<file path="config.mk">
export PLATFORM = ihp-sg13g2
export DESIGN_NAME = seg_scan_mux_flat
export DESIGN_NICKNAME = d
export VERILOG_FILES = /design/src/rtl/seg_scan_mux_if.sv /design/src/rtl/seg_scan_mux.sv /design/src/flat_wrapper.sv
export SDC_FILE = /design/constraint.sdc
export NUM_CORES = 1
export LEC_CHECK = 0
export ABC_AREA = 1
export BUFFER_PORTS_ARGS = -buffer_cell sg13g2_buf_2
export CAP_MARGIN = 20
export CORE_MARGIN = 22
export CORE_UTILIZATION = 50
export DETAILED_ROUTE_END_ITERATION = 8
export HOLD_SLACK_MARGIN = 0.1
export PLACE_DENSITY_LB_ADDON = 0.25
export SYNTH_ARGS = -nofsm -noshare
export SYNTH_HDL_FRONTEND = slang
export SYNTH_SLANG_ARGS = --single-unit
</file>
<file path="constraint.sdc">
create_clock -name clk -period 1.45 [get_ports clk]
set_clock_uncertainty 0.15 [all_clocks]
set_input_delay 0.145 -clock clk [delete_from_list [all_inputs] [get_ports clk]]
set_output_delay 0.145 -clock clk [all_outputs]
set_load 0.02 [all_outputs]
</file>
<file path="src/rtl/seg_scan_mux_if.sv">
// Bundle of the digit-scanner data/control signals.
// The master side (the producer of hex digits) drives digits_in/load/blank and
// observes the scanner outputs; the slave side is the scanner itself.
interface seg_scan_mux_if #(
  parameter int NUM_DIGITS = 4
);
  logic [4*NUM_DIGITS-1:0] digits_in;
  logic                    load;
  logic                    blank;
  logic [3:0]              bin_out;
  logic [NUM_DIGITS-1:0]   digit_sel;
  logic                    frame_done;

  modport master (
    output digits_in,
    output load,
    output blank,
    input  bin_out,
    input  digit_sel,
    input  frame_done
  );

  modport slave (
    input  digits_in,
    input  load,
    input  blank,
    output bin_out,
    output digit_sel,
    output frame_done
  );
endinterface

</file>
<file path="src/rtl/seg_scan_mux.sv">
// seg_scan_mux: time-multiplexes NUM_DIGITS hex nibbles onto one shared
// 7-segment decoder input, with one-hot digit enables and an all-off guard
// gap between digits to avoid ghosting.
//
// Build option: define SEG_LZB_EN for leading-zero blanking (digits above the
// most significant nonzero shadow nibble stay dark; digit 0 is always shown).
// Without the macro every digit is driven and no blanking logic exists.
//
// The interface instance must be built with the same NUM_DIGITS as this module.
module seg_scan_mux #(
  parameter int NUM_DIGITS   = 4,
  parameter int DWELL_CYCLES = 50000,
  parameter int GUARD_CYCLES = 16
) (
  input  logic           clk,
  input  logic           rst,
  seg_scan_mux_if.slave  bus
);

  localparam int MAX_CYC = (DWELL_CYCLES > GUARD_CYCLES) ? DWELL_CYCLES : GUARD_CYCLES;
  localparam int CNT_W   = (MAX_CYC > 1) ? $clog2(MAX_CYC) : 1;
  localparam int IDX_W   = (NUM_DIGITS > 1) ? $clog2(NUM_DIGITS) : 1;

  localparam logic [CNT_W-1:0] DWELL_LAST = CNT_W'(DWELL_CYCLES - 1);
  localparam logic [CNT_W-1:0] GUARD_LAST = CNT_W'(GUARD_CYCLES - 1);
  localparam logic [IDX_W-1:0] IDX_LAST   = IDX_W'(NUM_DIGITS - 1);

  typedef enum logic {
    S_GUARD = 1'b0,
    S_DRIVE = 1'b1
  } state_t;

  state_t                  state_reg, state_next;
  logic [CNT_W-1:0]        cnt_reg, cnt_next;
  logic [IDX_W-1:0]        idx_reg, idx_next;
  logic [4*NUM_DIGITS-1:0] shadow_reg;

  logic [3:0]              bin_out_reg, bin_out_next;
  logic [NUM_DIGITS-1:0]   digit_sel_reg, digit_sel_next;
  logic                    frame_done_reg, frame_done_next;

  // Per-digit views of the shadow register and of the scan position.
  logic [3:0]              nib [NUM_DIGITS];
  logic [NUM_DIGITS-1:0]   onehot;
  logic [NUM_DIGITS-1:0]   drive_mask;

  genvar gi;
  generate
    for (gi = 0; gi < NUM_DIGITS; gi++) begin : g_digit
      assign nib[gi]    = shadow_reg[4*gi +: 4];
      assign onehot[gi] = (idx_reg == IDX_W'(gi));
    end
  endgenerate

`ifdef SEG_LZB_EN
  // A digit is kept lit when it or any more significant nibble is nonzero;
  // digit 0 is unconditionally kept so an all-zero value still shows "0".
  logic [NUM_DIGITS-1:0] lzb_keep;

  generate
    for (gi = 0; gi < NUM_DIGITS; gi++) begin : g_lzb
      if (gi == 0) begin : g_lsd
        assign lzb_keep[gi] = 1'b1;
      end else begin : g_upper
        assign lzb_keep[gi] = |shadow_reg[4*NUM_DIGITS-1 : 4*gi];
      end
    end
  endgenerate

  assign drive_mask = onehot & lzb_keep;
`else
  assign drive_mask = onehot;
`endif

  // Shadow register: captures a full set of digits on the load strobe.
  always_ff @(posedge clk) begin
    if (rst) begin
      shadow_reg <= '0;
    end else if (bus.load) begin
      shadow_reg <= bus.digits_in;
    end
  end

  // FSM state, dwell/guard counter and digit index registers.
  always_ff @(posedge clk) begin
    if (rst) begin
      state_reg <= S_GUARD;
      cnt_reg   <= '0;
      idx_reg   <= '0;
    end else begin
      state_reg <= state_next;
      cnt_reg   <= cnt_next;
      idx_reg   <= idx_next;
    end
  end

  // Next-state logic: count out the guard gap, then the dwell, then advance.
  // Blank does not touch this path, so the scan phase is preserved.
  always_comb begin
    state_next = state_reg;
    cnt_next   = cnt_reg + CNT_W'(1);
    idx_next   = idx_reg;
    case (state_reg)
      S_GUARD: begin
        if (cnt_reg == GUARD_LAST) begin
          cnt_next   = '0;
          state_next = S_DRIVE;
        end
      end
      S_DRIVE: begin
        if (cnt_reg == DWELL_LAST) begin
          cnt_next   = '0;
          state_next = S_GUARD;
          idx_next   = (idx_reg == IDX_LAST) ? '0 : idx_reg + IDX_W'(1);
        end
      end
      default: begin
        cnt_next   = '0;
        state_next = S_GUARD;
      end
    endcase
  end

  // Output decode: nibble of the current index, enable only while driving
  // and not blanked, frame pulse at the end of the last digit's dwell.
  always_comb begin
    bin_out_next    = nib[idx_reg];
    digit_sel_next  = '0;
    frame_done_next = 1'b0;
    if (state_reg == S_DRIVE) begin
      if (!bus.blank) begin
        digit_sel_next = drive_mask;
      end
      frame_done_next = (cnt_reg == DWELL_LAST) && (idx_reg == IDX_LAST);
    end
  end

  // Output register: glitch-free drive of the decoder and digit commons.
  always_ff @(posedge clk) begin
    if (rst) begin
      bin_out_reg    <= '0;
      digit_sel_reg  <= '0;
      frame_done_reg <= 1'b0;
    end else begin
      bin_out_reg    <= bin_out_next;
      digit_sel_reg  <= digit_sel_next;
      frame_done_reg <= frame_done_next;
    end
  end

  assign bus.bin_out    = bin_out_reg;
  assign bus.digit_sel  = digit_sel_reg;
  assign bus.frame_done = frame_done_reg;

endmodule

</file>
<file path="src/flat_wrapper.sv">
// flat-port wrapper written by rule: the top's interface ports become plain ports
module seg_scan_mux_flat 
#(
  parameter int NUM_DIGITS   = 4,
  parameter int DWELL_CYCLES = 50000,
  parameter int GUARD_CYCLES = 16
)
  (clk, rst, bus_digits_in, bus_load, bus_blank, bus_bin_out, bus_digit_sel, bus_frame_done);
  seg_scan_mux_if #(.NUM_DIGITS(NUM_DIGITS)) bus_i ();
  input  logic clk;
  input  logic rst;
  input wire logic [$bits(bus_i.digits_in)-1:0] bus_digits_in;
  input wire logic [$bits(bus_i.load)-1:0] bus_load;
  input wire logic [$bits(bus_i.blank)-1:0] bus_blank;
  output wire logic [$bits(bus_i.bin_out)-1:0] bus_bin_out;
  output wire logic [$bits(bus_i.digit_sel)-1:0] bus_digit_sel;
  output wire logic [$bits(bus_i.frame_done)-1:0] bus_frame_done;
  assign bus_i.digits_in = bus_digits_in;
  assign bus_i.load = bus_load;
  assign bus_i.blank = bus_blank;
  assign bus_bin_out = bus_i.bin_out;
  assign bus_digit_sel = bus_i.digit_sel;
  assign bus_frame_done = bus_i.frame_done;
  seg_scan_mux #(.NUM_DIGITS(NUM_DIGITS), .DWELL_CYCLES(DWELL_CYCLES), .GUARD_CYCLES(GUARD_CYCLES)) u_core (.clk(clk), .rst(rst), .bus(bus_i));
endmodule
</file>
==> results.cfg, run 1 <==
[run_status]
status = finished, violations left
violations = negative setup slack

[placement]
dp_hpwl_mm = 4.35
pre_cts_ws_ps = -2.11
gp_congestion = 0.500
io_buffers = 28
place_area_mm2 = 0.00410

[global_routing]
grt_pass1_wl_mm = 9.74
grt_overflow = 0
grt_max_degree = 9
grt_usage = 0.0560
grt_pass1_vias = 1631
antenna_found_initial = 0

[critical_path]
slowest_stage = dfrbpq_2
cp-start-kind = register
path_common_cell = nor3_2
arrival_ps = 1440
crit_fanout = 4
critical-path-max-stage-delay_ps = 200
crit_chain = nand2_2 -> nor3_2 -> nand4_1 -> buf_2 -> nor3_2 -> nand3_1 -> nor3_2 -> nand2_2 -> nand2b_2 -> nor2b_2
worstSetupEndpointType = register
crit_required_ps = 1410
critical_path_class = register to register

[routing]
drt-pass1-iter-count = 4
via_per_inst = 4.94
wirelength_mm = 6.30
ant_nets = 0
vias = 1614
wl_per_cell_um = 19.3
drc = 0
drtIter0Drc = 51

[synth]
yosysTopAreaCell = dfrbpq_1
synth_cells = 205
synth_warnings = 1
synth_top_area_frac = 0.618
ys_ff_latch = 44
synth_area_mm2 = 0.00349
ys_seq_area_frac = 0.618
ys_types = 19
synth_area_per_cell_um2 = 17.0
synthTopCellsByArea = dfrbpq_1 (62%), a21oi_1 (6.0%), o21ai_1 (5.2%), inv_1 (5.2%), nor2_1 (4.6%)

[clock_tree]
path_clk_slew_ps = 40
cts_sinks = 44
root_buffer = buf_4
htreeDepth = 3
numCtsBuffers = 9
cts_tree = built
clock_path_buffers = 2
clock_latency_ps = 230

[power]
fin_total_pwr_w = 0.00234
p_leak_nw = 143
ir_worst_vdd_mv = 3.06
powerDensity_mw_per_mm2 = 490

[layout]
layout-drive-gt1-share = 0.162
area_delta_synth_final_pct = 36.9
finalNetCount = 345
n_fill_cell = 305
postLayoutCellArea_mm2 = 0.00477
fin_util = 0.724
antenna_cells = 0

[floorplanning]
io-pin-count = 29
start_util = 0.529
core_mm2 = 0.00659
die_h_um = 127
tap_cells = 0
die_x_um = 127
die-area_mm2 = 0.0163
rows = 21

[sta]
hold_ws_ps = 137
fin_ws_ps = -27.1
drv_fanout = 0
finalCriticalPeriod_ps = 1480
relSlewSlack = 0.903
setup_viol = 1
drv_slew = 0
max_freq_mhz = 677
hold_viol = 0
rsz0062_at_grt = yes
period_share = 1.02
tightest_slew_ps = 243

[run]
drv_cap = 0

[min_path]
hp-class = register to register
-- routing by layer --
| metal | GRT usage | up-vias | routed length (um) |
|---|---|---|---|
| Metal1 | - | 909 | - |
| Metal2 | 0.146 | 679 | 3650 |
| Metal3 | 0.0857 | 26 | 2530 |
| Metal4 | 0 | 0 | 112 |
| Metal5 | 0 | - | 0 |
-- worst paths after layout --
check / slack (ps) / endpoint / start / depth (start not counted)
max: -30 / u_core.cnt_reg[15] / u_core.cnt_reg[0] / 10
min: 140 / u_core.cnt_reg[0] / u_core.cnt_reg[0] / 1
min reg2reg: 140 / u_core.cnt_reg[0] / u_core.cnt_reg[0] / 1
max reg2reg: -30 / u_core.cnt_reg[15] / u_core.cnt_reg[0] / 10
-- cell families (layout without fill, tap and decap cells) --
kind of cell | Yosys count | in the layout | share of synthesized area
flops | 44 | 44 | 0.618
other cells | 1 | 44 | 0.00208
compound gates | 51 | 51 | 0.137
buf+inv | 40 | 119 | 0.0661
simple gates | 69 | 69 | 0.176
-- synthesized netlist by cell type --
master,instances
nand2_1,9
nor2b_2,1
nand2_2,2
a21oi_1,23
nand2b_2,1
nor3_2,3
buf_1,7
inv_1,33
a22oi_1,8
tiehi,1
nand3_1,4
dfrbpq_1,44
nand4_1,2
nor4_1,2
nor2_1,22
o21ai_1,20
nand3b_1,1
nor2b_1,8
nor3_1,14
-- critical path, delay by kind of cell, from the launching register on --
kind / cells / cell delay, ps
buffers and inverters: 1 / 110
DFF: 1 / 200
and+or+nand+nor: 9 / 910
-- final cells by class --
type / instances / area, um^2 / area share
repair buffers: 73 / 846 / 0.177
tie cells: 44 / 319 / 0.0669
clock buffers: 9 / 131 / 0.0274
flip-flops and latches: 44 / 2160 / 0.452
inverters: 33 / 181 / 0.0380
multi-input cells: 120 / 1110 / 0.234
clock inverters: 4 / 21.8 / 0.00456
-- metrics by stage --
step	setup TNS [ps]	instances
after floorplan	0	248
after global placement	0	282
after detailed placement	-2.11	282
after CTS	0	324
after global routing	-477	327
final	-27.1	327
-- what timing repair did --
| item | 4_1_cts | 5_1_grt |
|---|---|---|
| resized for setup | 0 | 9 |
| hold endpoints to repair | 26 | 0 |
| pin swaps | 0 | 4 |
| hold buffers | 28 | 0 |
| endpoints found under the setup margin | 1 | 16 |
| setup buffers | 1 | 3 |
| cloned | 0 | 0 |
-- power breakdown --
part / total (W) / internal, W / switching (W)
combinational: 0.000144 / 0.0000776 / 0.0000662
clock: 0.000500 / 0.000236 / 0.000264
sequential: 0.00169 / 0.00168 / 0.0000128
total: 0.00234 / 0.00200 / 0.000343
-- cells in the final DEF (no fill, tap or decap), types with 2 or more instances in the layout --
cell,synthesis,layout
nor3_2,3,3
nor2_1,22,21
buf_1,7,14
nand2_2,2,2
o21ai_1,20,20
nor2b_2,1,3
nand4_1,2,2
nor3_1,14,14
nand2_1,9,9
dfrbpq_1,44,43
dlygate4sd3_1,0,28
a22oi_1,8,8
nor2b_1,8,6
nand3_1,4,4
inv_1,33,36
a21oi_1,23,23
tiehi,1,44
buf_2,0,30
buf_4,0,10
Note: power is estimated with default switching activity, not from simulation.
==> run 2: changes to the inputs <==
Settings changed: ABC_AREA 1 to default, BUFFER_PORTS_ARGS -buffer_cell sg13g2_buf_2 to default, CORE_UTILIZATION 50 to 55, DONT_BUFFER_PORTS from default to 1.
==> results.cfg, run 2 <==
[global_routing]
grt_pass1_vias = 1602
antenna_found_initial = 0
grt_max_degree = 33
grt_overflow = 0
grt_usage = 0.0549
grt_pass1_wl_mm = 9.81

[layout]
finalNetCount = 310
final_cell_mix = dfrbpq_1 (44), tiehi (44), dlygate4sd3_1 (33)
area_delta_synth_final_pct = 27.0
antenna_cells = 0
layout-drive-gt1-share = 0.0411

[critical_path]
cp-start-kind = input pin
slowest_stage = dlygate4sd3_1
critical-path-max-stage-delay_ps = 380
r2r_start = u_core.cnt_reg[0]
crit_required_ps = 1410
path_common_cell = dlygate4sd3_1
worstSetupEndpointType = register
arrival_ps = 1400
crit_start = bus_digits_in[10]
critical_path_class = input pin to register
path_delay_family = buffers and inverters
crit_chain = dlygate4sd3_1 -> nand2_1 -> dlygate4sd3_1 -> a21oi_1 -> dlygate4sd3_1
crit_fanout = 1
worst-path-buf-inv = 3

[synth]
ys_seq_area_frac = 0.576
muxShareOfSynthArea = 0.0505
netlist_top_cells_count = dfrbpq_1 (44), a21oi_1 (22), nand2_1 (22), nor2_1 (18), nand2b_1 (17)
synthTopCellsByArea = dfrbpq_1 (58%), a21oi_1 (5.3%), nand2_1 (4.3%), nand2b_1 (4.1%), mux4_1 (4.1%)
ys_ff_latch = 44
yosysMostFrequentCell = dfrbpq_1
synth_area_mm2 = 0.00374
synth_comb_area_leader = simple AND/OR/NAND/NOR gates
synth_top_area_frac = 0.576
synth_warnings = 1
synth_xor_area_frac = 0.0388
synth_simple_gate_area_frac = 0.238
synth_area_per_cell_um2 = 18.5
synth_cells = 202
synth_ff_type = dfrbpq_1
synth_compound_area_frac = 0.0679
ys_types = 25
yosysTopAreaCell = dfrbpq_1

[routing]
wl_per_cell_um = 21.7
drc = 0
vias = 1562
wirelength_mm = 6.33
via_per_inst = 5.35
drt-pass1-iter-count = 4
ant_nets = 0
drtIter0Drc = 79

[sta]
hold_ws_ps = 168
period_share = 0.988
drv_fanout = 0
max_freq_mhz = 698
fin_ws_ps = 17.4
drv_slew = 0
hold_viol = 0
relSlewSlack = 0.905
finalCriticalPeriod_ps = 1430
setup_viol = 0
tightest_slew_ps = 238

[floorplanning]
tap_cells = 0
io-pin-count = 29
die_x_um = 126
die-area_mm2 = 0.0160
rows = 21
die_h_um = 126
core_mm2 = 0.00652
start_util = 0.574

[clock_tree]
clock_path_buffers = 2
path_clk_slew_ps = 50
clock_latency_ps = 230
cts_sinks = 44
root_buffer = buf_4
numCtsBuffers = 9
htreeDepth = 3
cts_tree = built

[min_path]
hp-class = register to register
min-delay-start = u_core.shadow_reg[0]

[placement]
gp_congestion = 0.513
pre_cts_ws_ps = 135
io_buffers = 0
dp_hpwl_mm = 3.97

[run]
drv_cap = 0

[power]
p_leak_nw = 138
powerDensity_mw_per_mm2 = 488
ir_worst_vdd_mv = 2.86

[run_status]
status = completed
## run 2: changes by cell type in the layout (fill, tap and decap cells not counted), sizes merged, moves of 9 or more
| cell | delta |
|---|---|
| buf | -35 |
| inv | -27 |
| nand2b | +16 |
| o21ai | -14 |
| nor3 | -13 |
| nand2 | +11 |
| nor2b | -9 |
## run 2: path summary, 6_finish.rpt
kind	end	slack [ps]	depth (start not counted)
max reg2reg	u_core.idx_reg[1]	120	4
max	u_core.shadow_reg[10]	20	5
min reg2reg	u_core.shadow_reg[0]	170	2
min	u_core.shadow_reg[0]	170	2
## run 2: power breakdown
group / internal (W) / switching (W)
sequential: 0.00168 / 0.0000168
clock: 0.000236 / 0.000272
combinational: 0.0000747 / 0.0000445
total: 0.00199 / 0.000333
## run 2: what timing repair did
action	CTS	global route
setup buffers	0	1
setup endpoints to repair	0	3
gates resized for setup	0	0
hold endpoints to repair	38	2
hold buffers	34	1
## run 2: cell families after synthesis
group | Yosys count
AO/OA/AOI/OAI | 28
XOR/XNOR | 10
buffers and inverters | 15
flip-flops | 44
multiplexers | 6
other | 1
AND/OR/NAND/NOR | 98
## run 2: final cells by class
type	instances	area [um^2]
Clock inverter	4	21.8
Multi-Input combinational cell	142	1480
Clock buffer	9	131
Tie cell	44	319
Inverter	6	32.7
Sequential cell	44	2160
Fill cell	285	1770
Timing Repair Buffer	43	611
## run 2: routing by layer
metal	vias to the layer above	GRT usage	routed length, um
Metal3	10	0.0846	2690
Metal4	0	0	38
Metal5	-	0	0
Metal2	687	0.142	3610
Metal1	865	-	-
## run 2: per-stage QoR
| step | setup TNS [ps] | total power [W] | util | area [um^2] | std cells |
|---|---|---|---|---|---|
| floorplan | 0 | 0.00176 | - | 4050 | 245 |
| global placement | 0 | 0.00176 | 0.617 | 4020 | 241 |
| detailed placement | 0 | 0.00176 | 0.617 | 4020 | 241 |
| CTS | 0 | 0.00232 | 0.726 | 4730 | 288 |
| global route | -20.6 | 0.00239 | 0.729 | 4750 | 292 |
| finish | 0 | 0.00232 | 0.729 | 4750 | 292 |
## run 2: tightest hold or removal path, stage by stage (launching register included)
cell and delay, ps:
dfrbpq_1 190, nand2b_1 40, a21oi_1 50
==> run 3: changes to the inputs <==
Settings changed: ABC_AREA from default to 1, CORE_UTILIZATION 55 to 54.
==> results.cfg, run 3 (synthesis results as in run 1) <==
[sta]
finalCriticalPeriod_ps = 1450
setup_viol = 0
hold_viol = 0
relSlewSlack = 0.890
tightest_slew_ps = 275
period_share = 1.00
rsz0062_at_grt = yes
drv_fanout = 0
drv_slew = 0
max_freq_mhz = 690
hold_ws_ps = 168

[global_routing]
grt_pass1_wl_mm = 8.71
antenna_found_initial = 0
grt_overflow = 0
grt_usage = 0.0507
grt_pass1_vias = 1454
grt_max_degree = 33

[floorplanning]
tap_cells = 0
die_h_um = 124
core_mm2 = 0.00636
start_util = 0.548
rows = 21
die-area_mm2 = 0.0155
io-pin-count = 29
die_x_um = 124

[layout]
n_fill_cell = 298
finalNetCount = 310
final_common_cell = tiehi
final_cell_mix = tiehi (44), dfrbpq_1 (42), inv_1 (35)
area_delta_synth_final_pct = 26.0
antenna_cells = 0
postLayoutCellArea_mm2 = 0.00439
fin_cells = 292
layout-drive-gt1-share = 0.0959

[critical_path]
critical_path.endpoint = u_core.cnt_reg[15]
arrival_ps = 1400
crit_required_ps = 1400
crit_fanout = 4
worstSetupEndpointType = register
path_delay_family = simple AND/OR/NAND/NOR gates
crit_start = u_core.cnt_reg[0]
cp-start-kind = register
r2r-end = u_core.cnt_reg[15]
crit_cells = 9
critical-path-max-stage-delay_ps = 200
worst-path-buf-inv = 0
ff2ff_path_depth = 9
critical_path_class = register to register
slowest_stage = dfrbpq_2
regToRegSetupSlack_ps = 0.5
crit_chain = nand2_2 -> nor3_2 -> nand4_1 -> nor3_2 -> nand3_1 -> nor3_2 -> nand2_2 -> nand2b_2 -> nor2b_2
path_common_cell = nor3_2
r2r_start = u_core.cnt_reg[0]

[clock_tree]
htreeDepth = 3
path_clk_slew_ps = 40
numCtsBuffers = 9
cts_sinks = 44
clock_path_buffers = 2
clock_latency_ps = 220
cts_tree = built
root_buffer = buf_4

[power]
p_int_w = 0.00197
p_sw_frac = 0.141
ir_worst_vdd_mv = 10.2
p_seq_frac = 0.743
combPwrFrac = 0.046
pwr-share-clk = 0.211
p_leak_nw = 147
powerDensity_mw_per_mm2 = 521
fin_total_pwr_w = 0.00229
p_sw_w = 0.000322

[routing]
drt-pass1-iter-count = 4
route.metal4.wl_um = 197
metal3_length_mm = 2.41
wirelength_mm = 5.86
wirelength_metal2_mm = 3.25
via_per_inst = 5.23
drtIter0Drc = 82
vias = 1527
dr.max_layer_used = Metal4
ant_nets = 0
wl_per_cell_um = 20.1
drc = 0

[placement]
io_buffers = 0
place_inst = 246
gp_congestion = 0.502
place_area_mm2 = 0.00378
dp_hpwl_mm = 3.96

[min_path]
min-delay-start = u_core.cnt_reg[3]
hp-class = register to register

[run]
drv_cap = 0

[run_status]
status = completed
## run 3: worst min path at each step
| stage | endpoint | cells past startpoint | slack (ps) |
|---|---|---|---|
| 2_1_floorplan | u_core.shadow_reg[3] | 2 | 90 |
| 3_3_place_gp | u_core.state_reg | 1 | 60 |
| 3_5_place_dp | u_core.cnt_reg[0] | 1 | 60 |
| 4_1_cts | u_core.cnt_reg[0] | 1 | 120 |
| 5_1_grt | u_core.cnt_reg[12] | 2 | 180 |
| 6_report | u_core.cnt_reg[3] | 2 | 170 |
## run 3: routing by layer
layer,track usage,vias to the layer above
Metal1,-,842
Metal2,0.137,654
Metal3,0.0735,31
Metal4,0,0
Metal5,0,-
## run 3: layout make-up
class,count,area [um^2],area share
sequential,44,2160,0.492
multi-input combinational,120,1130,0.257
timing repair buffer,38,450,0.102
tie,44,319,0.0727
inverter,33,183,0.0417
clock buffer,9,131,0.0297
clock inverter,4,21.8,0.00496
## run 3: worst reg2reg max path, stage by stage (launching register included)
cell      delay (ps)
dfrbpq_2         200
nand2_2           70
nor3_2           130
nand4_1          170
nor3_2           110
nand3_1          130
nor3_2           180
nand2_2           90
nand2b_2          40
nor2b_2           90
## run 3: power by group through the flow
stage               Combinational (W)  Clock, W  Sequential (W)
finish                       0.000106  0.000483         0.00170
detailed placement          0.0000501         0         0.00172
floorplan                   0.0000525         0         0.00171
global route                 0.000118  0.000541         0.00170
CTS                         0.0000932  0.000501         0.00170
global placement            0.0000487         0         0.00172
## run 3: per-stage QoR
stage,TNS [ps],worst slack [ps],util
2_1_floorplan,0,8.82,-
4_1_cts,0,6.88,0.672
3_5_place_dp,-3.32,-3.32,0.595
3_3_place_gp,0,56.7,0.595
6_report,0,0.478,0.690
5_1_grt,-240,-107,0.690
## run 3: repair_timing
action,4_1_cts,5_1_grt
hold endpoints to repair,43,0
gates resized for setup,2,10
hold buffers,19,0
setup endpoints to repair,3,9
setup buffers,2,5
pin swaps,0,2
